===== config.mk =====
export PLATFORM = asap7
export DESIGN_NAME = regfile_write_arbiter
export DESIGN_NICKNAME = d
export VERILOG_FILES = /design/src/rtl/regfile_write_arbiter.sv
export SDC_FILE = /design/constraint.sdc
export NUM_CORES = 1
export LEC_CHECK = 0
export BUFFER_PORTS_ARGS = -buffer_cell BUFx2_ASAP7_75t_R
export CELL_PAD_IN_SITES_DETAIL_PLACEMENT = 2
export CELL_PAD_IN_SITES_GLOBAL_PLACEMENT = 2
export CORE_ASPECT_RATIO = 0.5
export CORE_MARGIN = 2.5
export CORE_UTILIZATION = 34
export CORNER = BC
export CTS_BUF_LIST = BUFx8_ASAP7_75t_R
export CTS_CLUSTER_SIZE = 24
export DETAILED_ROUTE_END_ITERATION = 10
export GPL_TIMING_DRIVEN = 0
export HOLD_SLACK_MARGIN = 10.0
export PLACE_DENSITY_LB_ADDON = 0.08
export REMOVE_ABC_BUFFERS = 1
export SLEW_MARGIN = 15
export SYNTH_ARGS = -nofsm -noshare
export SYNTH_HDL_FRONTEND = slang
export SYNTH_SLANG_ARGS = --single-unit

===== constraint.sdc =====
# times in ps, capacitances in fF
create_clock -name clock -period 280 [get_ports clock]
set_input_delay 28 -clock clock [delete_from_list [all_inputs] [get_ports clock]]
set_output_delay 28 -clock clock [all_outputs]
set_load 0.5 [all_outputs]

===== src/rtl/regfile_write_arbiter.sv =====
// Two-port register-file write arbiter.
// Requester 0 (pipeline writeback) and requester 1 (mult/div unit) compete for
// one register-file write port. Ties are decided round-robin; a single requester
// is always granted. The accepted write is registered and appears one cycle later.
// Writes to address 0 are accepted but never reach the register file.
//
// Ports:
//   clock, reset          rising-edge clock, asynchronous active-low reset
//   reqN_valid/addr/data  requester N write request
//   reqN_ready            requester N accepted this cycle (combinational)
//   wr_enable/addr/data   registered register-file write port
//   conflict_count        saturating count of cycles with both requesters valid
module regfile_write_arbiter #(
    parameter int unsigned REGISTER_SIZE = 32,
    parameter int unsigned ADDR_WIDTH    = 5
) (
    input  logic                     clock,
    input  logic                     reset,
    input  logic                     req0_valid,
    input  logic [ADDR_WIDTH-1:0]    req0_addr,
    input  logic [REGISTER_SIZE-1:0] req0_data,
    output logic                     req0_ready,
    input  logic                     req1_valid,
    input  logic [ADDR_WIDTH-1:0]    req1_addr,
    input  logic [REGISTER_SIZE-1:0] req1_data,
    output logic                     req1_ready,
    output logic                     wr_enable,
    output logic [ADDR_WIDTH-1:0]    wr_addr,
    output logic [REGISTER_SIZE-1:0] wr_data,
    output logic [7:0]               conflict_count
);

    typedef enum logic [0:0] {StPri0, StPri1} pri_e;

    pri_e                     pri_q, pri_d;
    logic                     wr_enable_q, wr_enable_d;
    logic [ADDR_WIDTH-1:0]    wr_addr_q, wr_addr_d;
    logic [REGISTER_SIZE-1:0] wr_data_q, wr_data_d;
    logic [7:0]               conflict_count_q, conflict_count_d;
    logic                     grant0, grant1;
    logic [ADDR_WIDTH-1:0]    sel_addr;
    logic [REGISTER_SIZE-1:0] sel_data;

    // Grant decode; readies are forced low while reset is held.
    always_comb begin
        grant0 = 1'b0;
        grant1 = 1'b0;
        if (reset) begin
            if (req0_valid && (!req1_valid || pri_q == StPri0)) begin
                grant0 = 1'b1;
            end else if (req1_valid) begin
                grant1 = 1'b1;
            end
        end
    end

    assign req0_ready = grant0;
    assign req1_ready = grant1;

    always_comb begin
        sel_addr = grant1 ? req1_addr : req0_addr;
        sel_data = grant1 ? req1_data : req0_data;
    end

    always_comb begin
        pri_d            = pri_q;
        wr_enable_d      = 1'b0;
        wr_addr_d        = wr_addr_q;
        wr_data_d        = wr_data_q;
        conflict_count_d = conflict_count_q;

        // After any grant, favour the port that did not win.
        if (grant0) begin
            pri_d = StPri1;
        end else if (grant1) begin
            pri_d = StPri0;
        end

        // Address 0 is accepted but dropped; the write port keeps its old values.
        if ((grant0 || grant1) && sel_addr != '0) begin
            wr_enable_d = 1'b1;
            wr_addr_d   = sel_addr;
            wr_data_d   = sel_data;
        end

        if (req0_valid && req1_valid && conflict_count_q != 8'hFF) begin
            conflict_count_d = conflict_count_q + 8'd1;
        end
    end

    always_ff @(posedge clock or negedge reset) begin
        if (!reset) begin
            pri_q            <= StPri0;
            wr_enable_q      <= 1'b0;
            wr_addr_q        <= '0;
            wr_data_q        <= '0;
            conflict_count_q <= 8'd0;
        end else begin
            pri_q            <= pri_d;
            wr_enable_q      <= wr_enable_d;
            wr_addr_q        <= wr_addr_d;
            wr_data_q        <= wr_data_d;
            conflict_count_q <= conflict_count_d;
        end
    end

    assign wr_enable      = wr_enable_q;
    assign wr_addr        = wr_addr_q;
    assign wr_data        = wr_data_q;
    assign conflict_count = conflict_count_q;

endmodule

===== asap7_excerpts/config.mk =====
# Excerpt of asap7/config.mk
# The design's config.mk overrides what is set with ?=.
export DONT_USE_CELLS          = *x1p*_ASAP7* *xp*_ASAP7*
export DONT_USE_CELLS          += SDF* ICG*
export IO_PLACER_H             ?= M4
export IO_PLACER_V             ?= M5
export MIN_ROUTING_LAYER       ?= M2
export MIN_CLK_ROUTING_LAYER   ?= M4
export MAX_ROUTING_LAYER       ?= M7

===== asap7_excerpts/tech.lef =====
# Excerpt of asap7/lef/asap7_tech_1x_201209.lef
LAYER M1
  TYPE ROUTING ;
  DIRECTION VERTICAL ;
  PITCH 0.036 ;
  WIDTH 0.018 ;
END M1
LAYER M2
  TYPE ROUTING ;
  DIRECTION HORIZONTAL ;
  WIDTH 0.018 ;
  PITCH 0.045 0.036 ;
END M2
LAYER M3
  TYPE ROUTING ;
  DIRECTION VERTICAL ;
  PITCH 0.036 ;
  WIDTH 0.018 ;
END M3
LAYER M4
  TYPE ROUTING ;
  DIRECTION HORIZONTAL ;
  PITCH 0.048 ;
  WIDTH 0.024 ;
END M4
LAYER M5
  TYPE ROUTING ;
  DIRECTION VERTICAL ;
  PITCH 0.048 ;
  WIDTH 0.024 ;
END M5
LAYER M6
  TYPE ROUTING ;
  DIRECTION HORIZONTAL ;
  PITCH 0.064 ;
  WIDTH 0.032 ;
END M6
LAYER M7
  TYPE ROUTING ;
  DIRECTION VERTICAL ;
  PITCH 0.064 ;
  WIDTH 0.032 ;
  TYPE ROUTING ;
  DIRECTION VERTICAL ;
END M7
# Excerpt of asap7/lef/asap7sc7p5t_28_R_1x_220121a.lef
SITE asap7sc7p5t
  CLASS CORE ;
  SIZE 0.054 BY 0.270 ;
END asap7sc7p5t

===== asap7_excerpts/setRC.tcl =====
# Excerpt of asap7/setRC.tcl
# Resistance in kohm and capacitance in fF, per um of wire. Final timing uses extracted values instead.
set_layer_rc -layer M2 -resistance 4.62311E-02 -capacitance 1.84542E-01
set_layer_rc -layer M3 -resistance 3.63251E-02 -capacitance 1.53955E-01
set_layer_rc -layer M4 -resistance 2.03083E-02 -capacitance 1.89434E-01
set_layer_rc -layer M5 -resistance 1.93005E-02 -capacitance 1.71593E-01
set_layer_rc -layer M6 -resistance 1.18619E-02 -capacitance 1.76146E-01
set_layer_rc -layer M7 -resistance 1.25311E-02 -capacitance 1.47030E-01
set_wire_rc -signal -resistance 3.23151E-02 -capacitance 1.73323E-01
set_wire_rc -clock -resistance 5.13971E-02 -capacitance 1.44549E-01

===== asap7_excerpts/cells.lib =====
/* Parts of the Liberty data used for synthesis and timing (excerpt, values as in the source). It
   holds, for a selection of cell families, the type with the most instances after synthesis of the
   first run. Some cells of the worst setup path after layout of the first run are included. Some of
   that path's arcs have their delay table, in full. All files have the units and conditions of the
   first. Everything else is left out. */
/* asap7/lib/NLDM/asap7sc7p5t_AO_RVT_FF_nldm_211120.lib.gz */
library (asap7sc7p5t_AO_RVT_FF_nldm_211120) {
  delay_model : table_lookup;
  capacitive_load_unit (1,ff);
  leakage_power_unit : "1pW";
  time_unit : "1ps";
  voltage_unit : "1V";
  nom_temperature : 0;
  nom_voltage : 0.77;
  operating_conditions (PVT_0P77V_0C) {
    process : 1;
    temperature : 0;
    voltage : 0.77;
  }
  cell (AO21x1_ASAP7_75t_R) {
    area : 0.08748;
    leakage_power () {
      value : 82.0151;
    }
    pin (Y) {
      direction : output;
      function : "(A1 * A2) + (B)";
      max_capacitance : 46.08;
    }
    pin (A1) {
      direction : input;
      capacitance : 0.620008;
    }
    pin (A2) {
      direction : input;
      capacitance : 0.634173;
    }
    pin (B) {
      direction : input;
      capacitance : 0.634463;
    }
  }
}
/* asap7/lib/NLDM/asap7sc7p5t_INVBUF_RVT_FF_nldm_220122.lib.gz */
library (asap7sc7p5t_INVBUF_RVT_FF_nldm_211120) {
  cell (INVx1_ASAP7_75t_R) {
    area : 0.04374;
    leakage_power () {
      value : 32.6162;
    }
    pin (Y) {
      direction : output;
      function : "!A";
      max_capacitance : 46.08;
    }
    pin (A) {
      direction : input;
      capacitance : 0.683716;
    }
  }
}
/* asap7/lib/NLDM/asap7sc7p5t_SIMPLE_RVT_FF_nldm_211120.lib.gz */
library (asap7sc7p5t_SIMPLE_RVT_FF_nldm_250407) {
  lu_table_template (delay_template_7x7) {
    variable_1 : input_net_transition;
    variable_2 : total_output_net_capacitance;
  }
  cell (AND3x1_ASAP7_75t_R) {
    area : 0.08748;
    cell_leakage_power : 64.4823;
    leakage_power () {
      value : 64.4823;
    }
    pin (Y) {
      direction : output;
      function : "(A * B * C)";
      max_capacitance : 46.08;
    }
    pin (A) {
      direction : input;
      capacitance : 0.653322;
    }
    pin (B) {
      direction : input;
      capacitance : 0.612447;
    }
    pin (C) {
      direction : input;
      capacitance : 0.645417;
    }
  }
  cell (NAND2x2_ASAP7_75t_R) {
    area : 0.1458;
    pin (Y) {
      direction : output;
      function : "(!A) + (!B)";
      max_capacitance : 92.16;
      timing () {
        related_pin : "B";
        timing_sense : negative_unate;
        timing_type : combinational;
        cell_fall (delay_template_7x7) {
          index_1 ("5, 10, 20, 40, 80, 160, 320");
          index_2 ("1.44, 2.88, 5.76, 11.52, 23.04, 46.08, 92.16");
          values ( \
            "5.19586, 6.74077, 9.7204, 15.5943, 27.2733, 50.5912, 97.2108", \
            "6.33679, 8.18775, 11.2237, 17.1119, 28.8092, 52.1383, 98.758", \
            "7.66387, 10.1078, 13.9841, 20.1783, 31.9038, 55.2383, 101.869", \
            "9.16517, 12.4305, 17.5801, 25.558, 38.0818, 61.4642, 108.167", \
            "10.6479, 14.888, 21.7986, 32.4248, 48.6971, 73.8867, 120.57", \
            "11.4928, 17.1735, 26.2761, 40.5253, 62.1803, 94.8745, 145.462", \
            "10.3385, 17.9382, 30.049, 48.7805, 77.8976, 121.511, 187.362" \
          );
        }
      }
    }
    pin (A) {
      direction : input;
      capacitance : 2.09909;
    }
    pin (B) {
      direction : input;
      capacitance : 2.22176;
    }
  }
  cell (NOR2x2_ASAP7_75t_R) {
    area : 0.1458;
    pin (Y) {
      direction : output;
      function : "(!A * !B)";
      max_capacitance : 92.16;
      timing () {
        related_pin : "B";
        timing_sense : negative_unate;
        timing_type : combinational;
        cell_rise (delay_template_7x7) {
          index_1 ("5, 10, 20, 40, 80, 160, 320");
          index_2 ("1.44, 2.88, 5.76, 11.52, 23.04, 46.08, 92.16");
          values ( \
            "6.09016, 8.06951, 11.8775, 19.3542, 34.1921, 63.8194, 123.039", \
            "7.48035, 9.57951, 13.4041, 20.9057, 35.7729, 65.4195, 124.63", \
            "9.25752, 12.0381, 16.54, 24.08, 38.9748, 68.6449, 127.871", \
            "11.6423, 15.2468, 21.14, 30.3126, 45.4381, 75.0007, 134.34", \
            "14.76, 19.5049, 27.2185, 39.2934, 57.8292, 88.1072, 147.358", \
            "18.9692, 25.131, 35.1373, 51.0353, 75.4672, 112.901, 173.518", \
            "24.5708, 32.5985, 45.5831, 66.4232, 98.5469, 147.987, 223.113" \
          );
        }
      }
    }
    pin (A) {
      direction : input;
      capacitance : 2.10831;
    }
    pin (B) {
      direction : input;
      capacitance : 2.22658;
    }
  }
}
/* asap7/lib/NLDM/asap7sc7p5t_SEQ_RVT_FF_nldm_220123.lib */
library (asap7sc7p5t_SEQ_RVT_FF_nldm_220123) {
  cell (DFFASRHQNx1_ASAP7_75t_R) {
    area : 0.37908;
    leakage_power () {
      value : 190.671;
    }
    pin (QN) {
      direction : output;
      function : "IQN";
      max_capacitance : 46.08;
    }
    pin (CLK) {
      direction : input;
      capacitance : 0.503152;
    }
    pin (D) {
      direction : input;
      capacitance : 0.623429;
    }
    pin (RESETN) {
      direction : input;
      capacitance : 0.802909;
    }
    pin (SETN) {
      direction : input;
      capacitance : 1.16446;
    }
    ff (IQN,IQNN) {
      clear : "!SETN";
      clocked_on : "CLK";
      next_state : "!D";
      preset : "!RESETN";
    }
  }
}

Cells and area after synthesis of the first run, for the excerpt's cell types
Cells by type: INVx1 (number 49, area 2.143 sq um); DFFASRHQNx1 (number 47, area 17.817 sq um); AO21x1 (number 42, area 3.674 sq um); AND3x1 (number 39, area 3.412 sq um); NAND2x2 (number 2, area 0.292 sq um); NOR2x2 (number 1, area 0.146 sq um); other types (25) (number 135, area 13.545 sq um); all cells (number 315, area 41.028 sq um).

Cell delays on the worst setup path of the routed design of the first run
With extracted wires. A load is pins plus wire; the timer also models wire resistance, so a delay can differ from the table's value at that load.

Path type: reg-to-reg. Clock arrival at the launching flip-flop: 36.3 ps.

Arcs: DFFASRHQNx1 (timing arc CLK -> QN, edges rise -> rise, wire delay to the input 0.0 ps, input slew 12.7 ps, fanout 6, output load 7.20 fF, arc delay 62.0 ps, arrival at the output 98.3 ps); NAND2x2 (timing arc B -> Y, edges rise -> fall, wire delay to the input 0.9 ps, input slew 53.5 ps, fanout 22, output load 21.09 fF, arc delay 36.9 ps, arrival at the output 136.1 ps); NAND2x2 (timing arc B -> Y, edges fall -> rise, wire delay to the input 1.7 ps, input slew 64.4 ps, fanout 11, output load 11.19 fF, arc delay 37.2 ps, arrival at the output 175.0 ps); AOI221x1 (timing arc A1 -> Y, edges rise -> fall, wire delay to the input 1.3 ps, input slew 49.9 ps, fanout 2, output load 2.40 fF, arc delay 32.0 ps, arrival at the output 208.2 ps); BUFx6f (timing arc A -> Y, edges fall -> fall, wire delay to the input 0.2 ps, input slew 39.7 ps, fanout 11, output load 12.90 fF, arc delay 24.0 ps, arrival at the output 232.4 ps); NOR2x2 (timing arc B -> Y, edges fall -> rise, wire delay to the input 2.9 ps, input slew 19.2 ps, fanout 17, output load 15.41 fF, arc delay 24.4 ps, arrival at the output 259.7 ps); OA21x2 (timing arc A2 -> Y, edges rise -> rise, wire delay to the input 9.0 ps, input slew 78.7 ps, fanout 1, output load 0.78 fF, arc delay 26.6 ps, arrival at the output 295.3 ps).

Arrival time: 295.4 ps. Data required time: 304.0 ps. Path slack: 8.6 ps.

==> flow_summary.ini, run 1 <==
[route]
drc = 0
routed_wl_um = 1424
vias = 3606
wl_per_cell_um = 2.652
antenna_left = 0
vias_per_cell = 6.715
drtIter0Drc = 66
firstDrtPassIters = 4

[synth]
synth_cells = 315
synth.avg_cell_area_um2 = 0.1302
async_flop_share = 1.000
syn_area_um2 = 41.03
ys_warn_count = 1
seq_area_frac_synth = 0.4343
synth-seq-cells = 47
synth_cell_type_count = 31
synth_ff_type = DFFASRHQNx1

[worst_setup_path]
slowest_delay_ps = 62
cpMaxStageDelayCell = DFFASRHQNx1
critical_path_required_ps = 304
worst-path-buf-inv = 1
cpMostUsedCell = NAND2x2
critical_path.cell_chain = NAND2x2 > NAND2x2 > AOI221x1 > BUFx6f > NOR2x2 > OA21x2
cp-start-kind = flip-flop
timing_worst_setup_path_type = reg -> reg
arrival_ps = 295
path_delay_family = simple AND/OR/NAND/NOR gates
crit_fanout = 22
cp-end-kind = flip-flop

[place]
io_buffer_count = 125
placedCellCount = 520
gp_congestion = 0.5228
dp_hpwl_um = 1037

[layout]
syn2layout_area_growth_pct = 32.27
final_cell_mix = 126 x BUFx2, 49 x INVx1, 47 x DFFASRHQNx1, 47 x TIEHIx1, 42 x AO21x1
fillers = 831
diodes = 0
layoutNonFillerInstCount = 537
final_layout_size_suffix_gt1_frac = 0.4200
final_common_cell = BUFx2
nets = 559

[grt]
grt_pass1_vias = 3739
overflow = 0
grt_max_degree = 54
grt_pass1_wl_um = 2060
grt_usage = 0.06277

[cts]
clkTransAtPathRegs_ps = 13
tritoncts = done
insertion_delay_ps = 37
cts_sinks = 47
cts_root_buf = BUFx8
numCtsBuffers = 5
cts_max_path_buffers = 2
h-tree-depth = 2

[job]
max_cap_violations = 0

[floorplanning]
start_util = 0.3514
core_area_um2 = 116.8
die_area_um2 = 262.2
io_pins = 126
dieHeight_um = 12.77
die_w_um = 20.54
rows = 28

[timing]
final-hold-violation-count = 0
setup_viol = 0
slew_headroom = 0.5082
skew_ps = 1.591
period_needed_ps = 271.4
hold_slack_ps = 14.79
rsz0062_at_grt = no
tightest_slew_ps = 157.4
slew_viol_final = 0
period_share = 0.9693
max_freq_mhz = 3685

[power_and_ir_drop]
power_density_nw_per_um2 = 14840
max-vdd-ir-drop_uv = 4903
leakage_nw = 28.18

[run_status]
status = complete, no violations

[worst_hold_path]
hold_path.class = in -> async
==> final cells by class <==
type / count / area [µm²] / share of cell area
clock buffers: 6 / 1.050 / 0.01934
clock inverters: 1 / 0.05832 / 0.001075
inverters: 49 / 2.143 / 0.03949
tie cells: 47 / 2.056 / 0.03788
flip-flops and latches: 47 / 17.82 / 0.3283
well taps: 56 / 1.633 / 0.03009
multi-input cells: 201 / 19.86 / 0.3659
repair buffers: 130 / 9.652 / 0.1779
==> worst reg2reg max path, stage delays in order, from the launching register on <==
cell and delay (ps):
DFFASRHQNx1 62, NAND2x2 38, NAND2x2 39, AOI221x1 33
BUFx6f 24, NOR2x2 27, OA21x2 36
==> worst paths after layout <==
check                      cells past startpoint  slack, ps               from                end
min in group clock                             4         16       req1_addr[2]         wr_addr[2]
min reg2reg                                    1         41  conflict_count[7]  conflict_count[7]
min                                            2         15              reset  conflict_count[5]
max reg2reg                                    6          9              pri_q        wr_data[25]
max in group asynchronous                      2        222              reset        wr_data[14]
max                                            6          9              pri_q        wr_data[25]
==> registers in the layout (all words and copies together), names as in the netlist <==
| register | count |
|---|---|
| wr_data | 32 |
| wr_addr | 5 |
| wr_enable | 1 |
| conflict_count | 8 |
| pri_q | 1 |
==> layer usage <==
metal,routed length (µm),up-vias,GRT usage
M7,0,-,0
M4,177,92,0.04963
M2,496,1985,0.1069
M3,618,183,0.1200
M5,132,0,0.03361
M6,0,0,0
M1,-,1346,-
==> Yosys cell counts (2+ instances only) <==
master | n | area (µm²)
BUFx2 | 16 | 1.166
OAI21x1 | 2 | 0.2333
AO21x1 | 42 | 3.674
AOI21x1 | 2 | 0.2333
AND3x1 | 39 | 3.412
INVx1 | 49 | 2.143
XNOR2x2 | 6 | 0.9623
BUFx6f | 2 | 0.2916
OR3x1 | 33 | 2.887
OA21x2 | 37 | 3.776
AO21x2 | 2 | 0.2041
OR2x2 | 6 | 0.5249
BUFx3 | 5 | 0.4374
OA211x2 | 2 | 0.2333
NAND2x2 | 2 | 0.2916
NAND2x1 | 4 | 0.3499
DFFASRHQNx1 | 47 | 17.82
OR4x1 | 4 | 0.4082
AND2x2 | 3 | 0.2624
==> kinds of logic after synthesis <==
logic type	share of synthesized area
buffers and inverters	0.1013
AO/OA/AOI/OAI	0.2232
other	0.001066
flip-flops	0.4343
XOR/XNOR	0.02345
AND/OR/NAND/NOR	0.2168
==> report_power, final <==
part	total (W)	internal, W	switching, W
sequential	0.000322	0.000289	0.0000323
clock	0.000182	0.0000983	0.0000841
combinational	0.000301	0.000165	0.000136
total	0.000805	0.000553	0.000252
==> metrics by stage <==
stage          setup TNS (ps)  setup WS (ps)  utilization  instance area (µm²)   power, W
6_report                    0          8.606       0.4648                54.27  0.0008052
3_5_place_dp            -5417         -157.4       0.4459                52.07  0.0006266
4_1_cts                     0          7.109       0.4610                53.83  0.0008115
5_1_grt                     0          1.495       0.4648                54.27  0.0008361
2_1_floorplan           -3866         -114.2            -                41.03  0.0005061
3_3_place_gp            -8957         -260.3       0.4434                51.77  0.0006182
==> what timing repair did <==
item	CTS	global route
setup buffers	1	0
pin swaps	3	2
hold buffers	2	0
hold endpoints to repair	4	0
resized for setup	2	1
cloned	4	3
endpoints found under the setup margin	37	32
No activity file was read; power rests on OpenSTA's default activity.
==> run 2: changes to the inputs <==
CELL_PAD_IN_SITES_DETAIL_PLACEMENT = 0   (was 2)
CELL_PAD_IN_SITES_GLOBAL_PLACEMENT = 1   (was 2)
CORE_UTILIZATION = 42   (was 34)
PLACE_DENSITY_LB_ADDON = 0.1   (was 0.08)
==> run 2 against run 1 <==
Against the previous run:
- first-iteration DRC count rose by 23%
- maximum frequency rose by 1.1%
- highest routed layer unchanged
- largest cell class unchanged
- global-route usage fell by 0.11 points
- critical path type is now in -> reg
- hold slack got worse by 1.8 ps
- via count fell by 2.5%
- clock-buffer cell count fell by 1
- setup slack improved by 3.0 ps
==> flow_summary.ini, run 2 (synthesized netlist as in run 1, its figures left out) <==
[run_status]
status = complete, no violations

[layout]
final_layout_size_suffix_gt1_frac = 0.4146
nets = 557
syn2layout_area_growth_pct = 30.92
final_common_cell = BUFx2
diodes = 0
largest_reg_flops = 32
final_cell_mix = 126 x BUFx2, 51 x INVx1, 47 x DFFASRHQNx1, 47 x TIEHIx1, 42 x AO21x1

[worst_setup_path]
arrival_ps = 292
cp-start-kind = primary input
cp-end-kind = flip-flop
crit_fanout = 54
critical_path_required_ps = 303
timing_worst_setup_path_type = in -> reg

[grt]
grt_max_degree = 54
grt_usage = 0.06170
overflow = 0
grt_pass1_wl_um = 1787
grt_pass1_vias = 3456

[timing]
setup_slack_ps = 11.56
setup_viol = 0
slew_headroom = 0.5385
final-hold-violation-count = 0
max_freq_mhz = 3725
hold_slack_ps = 13.00
slew_viol_final = 0
rsz0062_at_grt = no
period_share = 0.9587
period_needed_ps = 268.4
tightest_slew_ps = 147.7
tns_ps = 0
skew_ps = 1.336

[cts]
insertion_delay_ps = 37
h-tree-depth = 2
cts_max_path_buffers = 2
clkTransAtPathRegs_ps = 13
cts_root_buf = BUFx8
numCtsBuffers = 5
tritoncts = done
cts_sinks = 47

[power_and_ir_drop]
leakage_nw = 27.70
max-vdd-ir-drop_uv = 3702
power_density_nw_per_um2 = 14580
total_power_w = 0.0007834

[worst_hold_path]
hold_path.class = in -> async

[route]
vias = 3517
route.m3.wl_um = 522
antenna_left = 0
wl_m4_um = 153
routed_wl_um = 1209
drc = 0
firstDrtPassIters = 3
vias_per_cell = 6.636
wl_per_cell_um = 2.281
drt-m2-wl_um = 395
drtIter0Drc = 81

[place]
pre_cts_slack_ps = -132.8
gp_congestion = 0.5216
dp_hpwl_um = 887.1
io_buffer_count = 125

[floorplanning]
start_util = 0.4363
core_area_um2 = 94.04
io_pins = 126
rows = 25
die_w_um = 18.98
die_area_um2 = 227.5
dieHeight_um = 11.99

[job]
max_cap_violations = 0
==> run 2: cell type report <==
type	count	area [µm²]
repair buffers	130	9.652
tie cells	47	2.056
clock inverters	3	0.1458
fillers	568	40.33
inverters	49	2.143
well taps	50	1.458
flip-flops and latches	47	17.82
multi-input cells	199	19.57
clock buffers	5	0.8748
==> run 2: per-layer routing <==
layer  global-route usage  part of all wire  vias to the layer above
M1                      -                 -                     1341
M6                      0                 0                        0
M2                 0.1091              0.33                     1873
M5                0.04431              0.11                        0
M7                      0                 0                        -
M4                0.04173              0.13                       84
M3                 0.1112              0.43                      219
==> run 2: power breakdown <==
group          switching, W  internal (W)  total (W)
Clock             0.0000826     0.0000839   0.000167
Combinational      0.000132      0.000164   0.000296
Sequential        0.0000313      0.000289   0.000321
==> run 2: repair_timing <==
item	4_1_cts	5_1_grt
gates resized for setup	2	1
cloned	4	1
endpoints found under the setup margin	36	15
endpoints found under the hold margin	4	0
pin swaps	3	0
setup buffers	1	0
hold buffers	2	0
==> run 2: critical path, cell delays in order <==
cell,delay (ps)
BUFx2,11
BUFx3,38
AND2x6,50
NAND2x2,30
AOI221x1,32
BUFx6f,25
NOR2x2,24
OA21x2,26
==> run 2: per-stage QoR <==
| step | cell area, µm² | util | cells |
|---|---|---|---|
| after floorplan | 41.03 | - | 337 |
| after global placement | 51.60 | 0.5487 | 512 |
| after detailed placement | 51.89 | 0.5518 | 514 |
| after CTS | 53.57 | 0.5696 | 529 |
| after global routing | 53.71 | 0.5712 | 530 |
| final | 53.71 | 0.5712 | 530 |
==> run 2: final timing paths <==
path / start / endpoint / slack [ps] / cells past startpoint
max: reset / wr_data[3] / 12 / 8
max in group asynchronous: reset / wr_data[18] / 224 / 2
min in group clock: req1_addr[2] / wr_addr[2] / 17 / 4
min reg2reg: conflict_count[7] / conflict_count[7] / 40 / 1
min: reset / conflict_count[6] / 13 / 2
max reg2reg: pri_q / wr_data[3] / 15 / 6
==> run 3: changes to the inputs <==
CAP_MARGIN = 40   (was default)
PLACE_DENSITY = 0.88   (was default)
PLACE_DENSITY_LB_ADDON = default   (was 0.1)
SKIP_LAST_GASP = 1   (was default)
==> run 3 against run 2 <==
Against the previous run:
- setup slack improved by 1.7 ps
- clock power rose by 17%
- wire length fell by 1.6%
- sequential power is essentially flat
- clock skew rose by 0.20 ps
- sequential cell count stayed put
- non-clock buffer count up 5
- maximum frequency grew 0.64%
- first-iteration DRC count decreased by 16%
- critical endpoint is now wr_data[0]
==> flow_summary.ini, run 3 (synthesized netlist as in run 1, its figures left out) <==
[run_status]
status = complete, no violations

[route]
route.m3.wl_um = 558
drtIter0Drc = 68
vias_per_cell = 6.571
vias = 3509
antenna_left = 0
wl_per_cell_um = 2.228
drc = 0
drt-m2-wl_um = 389
routed_wl_um = 1190
firstDrtPassIters = 3
wl_m4_um = 99

[power_and_ir_drop]
max-vdd-ir-drop_uv = 4040
leakage_nw = 28.63
power_density_nw_per_um2 = 14930

[grt]
overflow = 0
grt_max_degree = 54
grt_pass1_wl_um = 1778
grt_pass1_vias = 3241
grt_usage = 0.06160

[layout]
final_layout_size_suffix_gt1_frac = 0.4236
largest_reg_flops = 32
final_cell_mix = 127 x BUFx2, 50 x INVx1, 47 x DFFASRHQNx1, 47 x TIEHIx1, 42 x AO21x1
syn2layout_area_growth_pct = 33.05
diodes = 0
final_common_cell = BUFx2
nets = 561
final_util = 0.5805

[cts]
cts_root_buf = BUFx8
tritoncts = done
insertion_delay_ps = 37
numCtsBuffers = 5
cts_max_path_buffers = 2
clkTransAtPathRegs_ps = 13
cts_sinks = 47
h-tree-depth = 2

[floorplanning]
die_area_um2 = 227.5
start_util = 0.4363
io_pins = 126
die_w_um = 18.98
rows = 25
core_area_um2 = 94.04
dieHeight_um = 11.99

[timing]
rsz0062_at_grt = no
skew_ps = 1.535
setup_slack_ps = 13.27
period_needed_ps = 266.7
hold_slack_ps = 11.01
slew_viol_final = 0
period_share = 0.9526
final-hold-violation-count = 0
tns_ps = 0
setup_viol = 0
tightest_slew_ps = 123.1
slew_headroom = 0.6152
max_freq_mhz = 3749

[place]
pre_cts_slack_ps = -157.9
dp_hpwl_um = 874.1
gp_congestion = 0.5377
io_buffer_count = 125

[worst_setup_path]
critical_path_required_ps = 313
cp-end-kind = flip-flop
r2r_setup_slack_ps = 13
r2r-end = wr_data[0]
crit_fanout = 22
regToRegStartpoint = pri_q
timing_worst_setup_path_type = reg -> reg
arrival_ps = 300
rr_worst_depth = 7
cp-start-kind = flip-flop

[worst_hold_path]
hold_path.class = in -> async

[job]
max_cap_violations = 0
==> run 3: changes by cell type in the layout (fill, tap and decap cells not counted), sizes merged <==
cell,previous run,this run
BUF,135,142
INV,52,50
OAI21,3,2
==> run 3: worst max-delay path by stage <==
stage,to,start
final,wr_data[0],pri_q
after global routing,wr_data[15],pri_q
after CTS,wr_data[12],reset
after detailed placement,wr_data[5],reset
after global placement,wr_data[10],reset
after floorplan,wr_data[0],pri_q
==> run 3: through the flow <==
stage                      power, W  std cells  instance area [µm²]
after detailed placement  0.0006206        516                52.18
final                     0.0008151        534                54.59
after global placement    0.0006180        512                51.60
after CTS                 0.0008180        531                54.11
after global routing      0.0008442        534                54.59
after floorplan           0.0005061        337                41.03
==> run 3: cell type report <==
type	instances	area, µm²
Inverter	49	2.143
Clock buffer	7	1.225
Timing Repair Buffer	135	10.42
Fill cell	555	39.45
Sequential cell	47	17.82
Clock inverter	1	0.04374
Multi-Input combinational cell	198	19.42
Tie cell	47	2.056
Tap cell	50	1.458
==> run 3: worst max-delay path: stages, from the launching register on <==
cell and delay (ps):
DFFASRHQNx1 61, NAND2x2 34, NAND2x2 31, AOI221x1 33
BUFx3 30, BUFx6f 21, OR3x1 22, OA21x2 13
==> run 3: timing repair <==
action	CTS	global route
gates cloned	4	0
setup endpoints to repair	37	25
resized for setup	2	0
pin swaps	4	1
endpoints found under the hold margin	2	6
hold buffers	2	1
setup buffers	1	1
==> run 3: report_power, final <==
group	internal, W	switching, W	total (W)
clock network	0.000114	0.0000825	0.000196
registers	0.000289	0.0000309	0.000320
logic	0.000167	0.000132	0.000299
==> run 3: layer usage <==
metal / up-vias / global-route usage / share of wire
M1: 1347 / - / -
M2: 1809 / 0.1142 / 0.33
M3: 242 / 0.1200 / 0.47
M4: 111 / 0.02399 / 0.083
M5: 0 / 0.04431 / 0.12
M6: 0 / 0 / 0
M7: - / 0 / 0
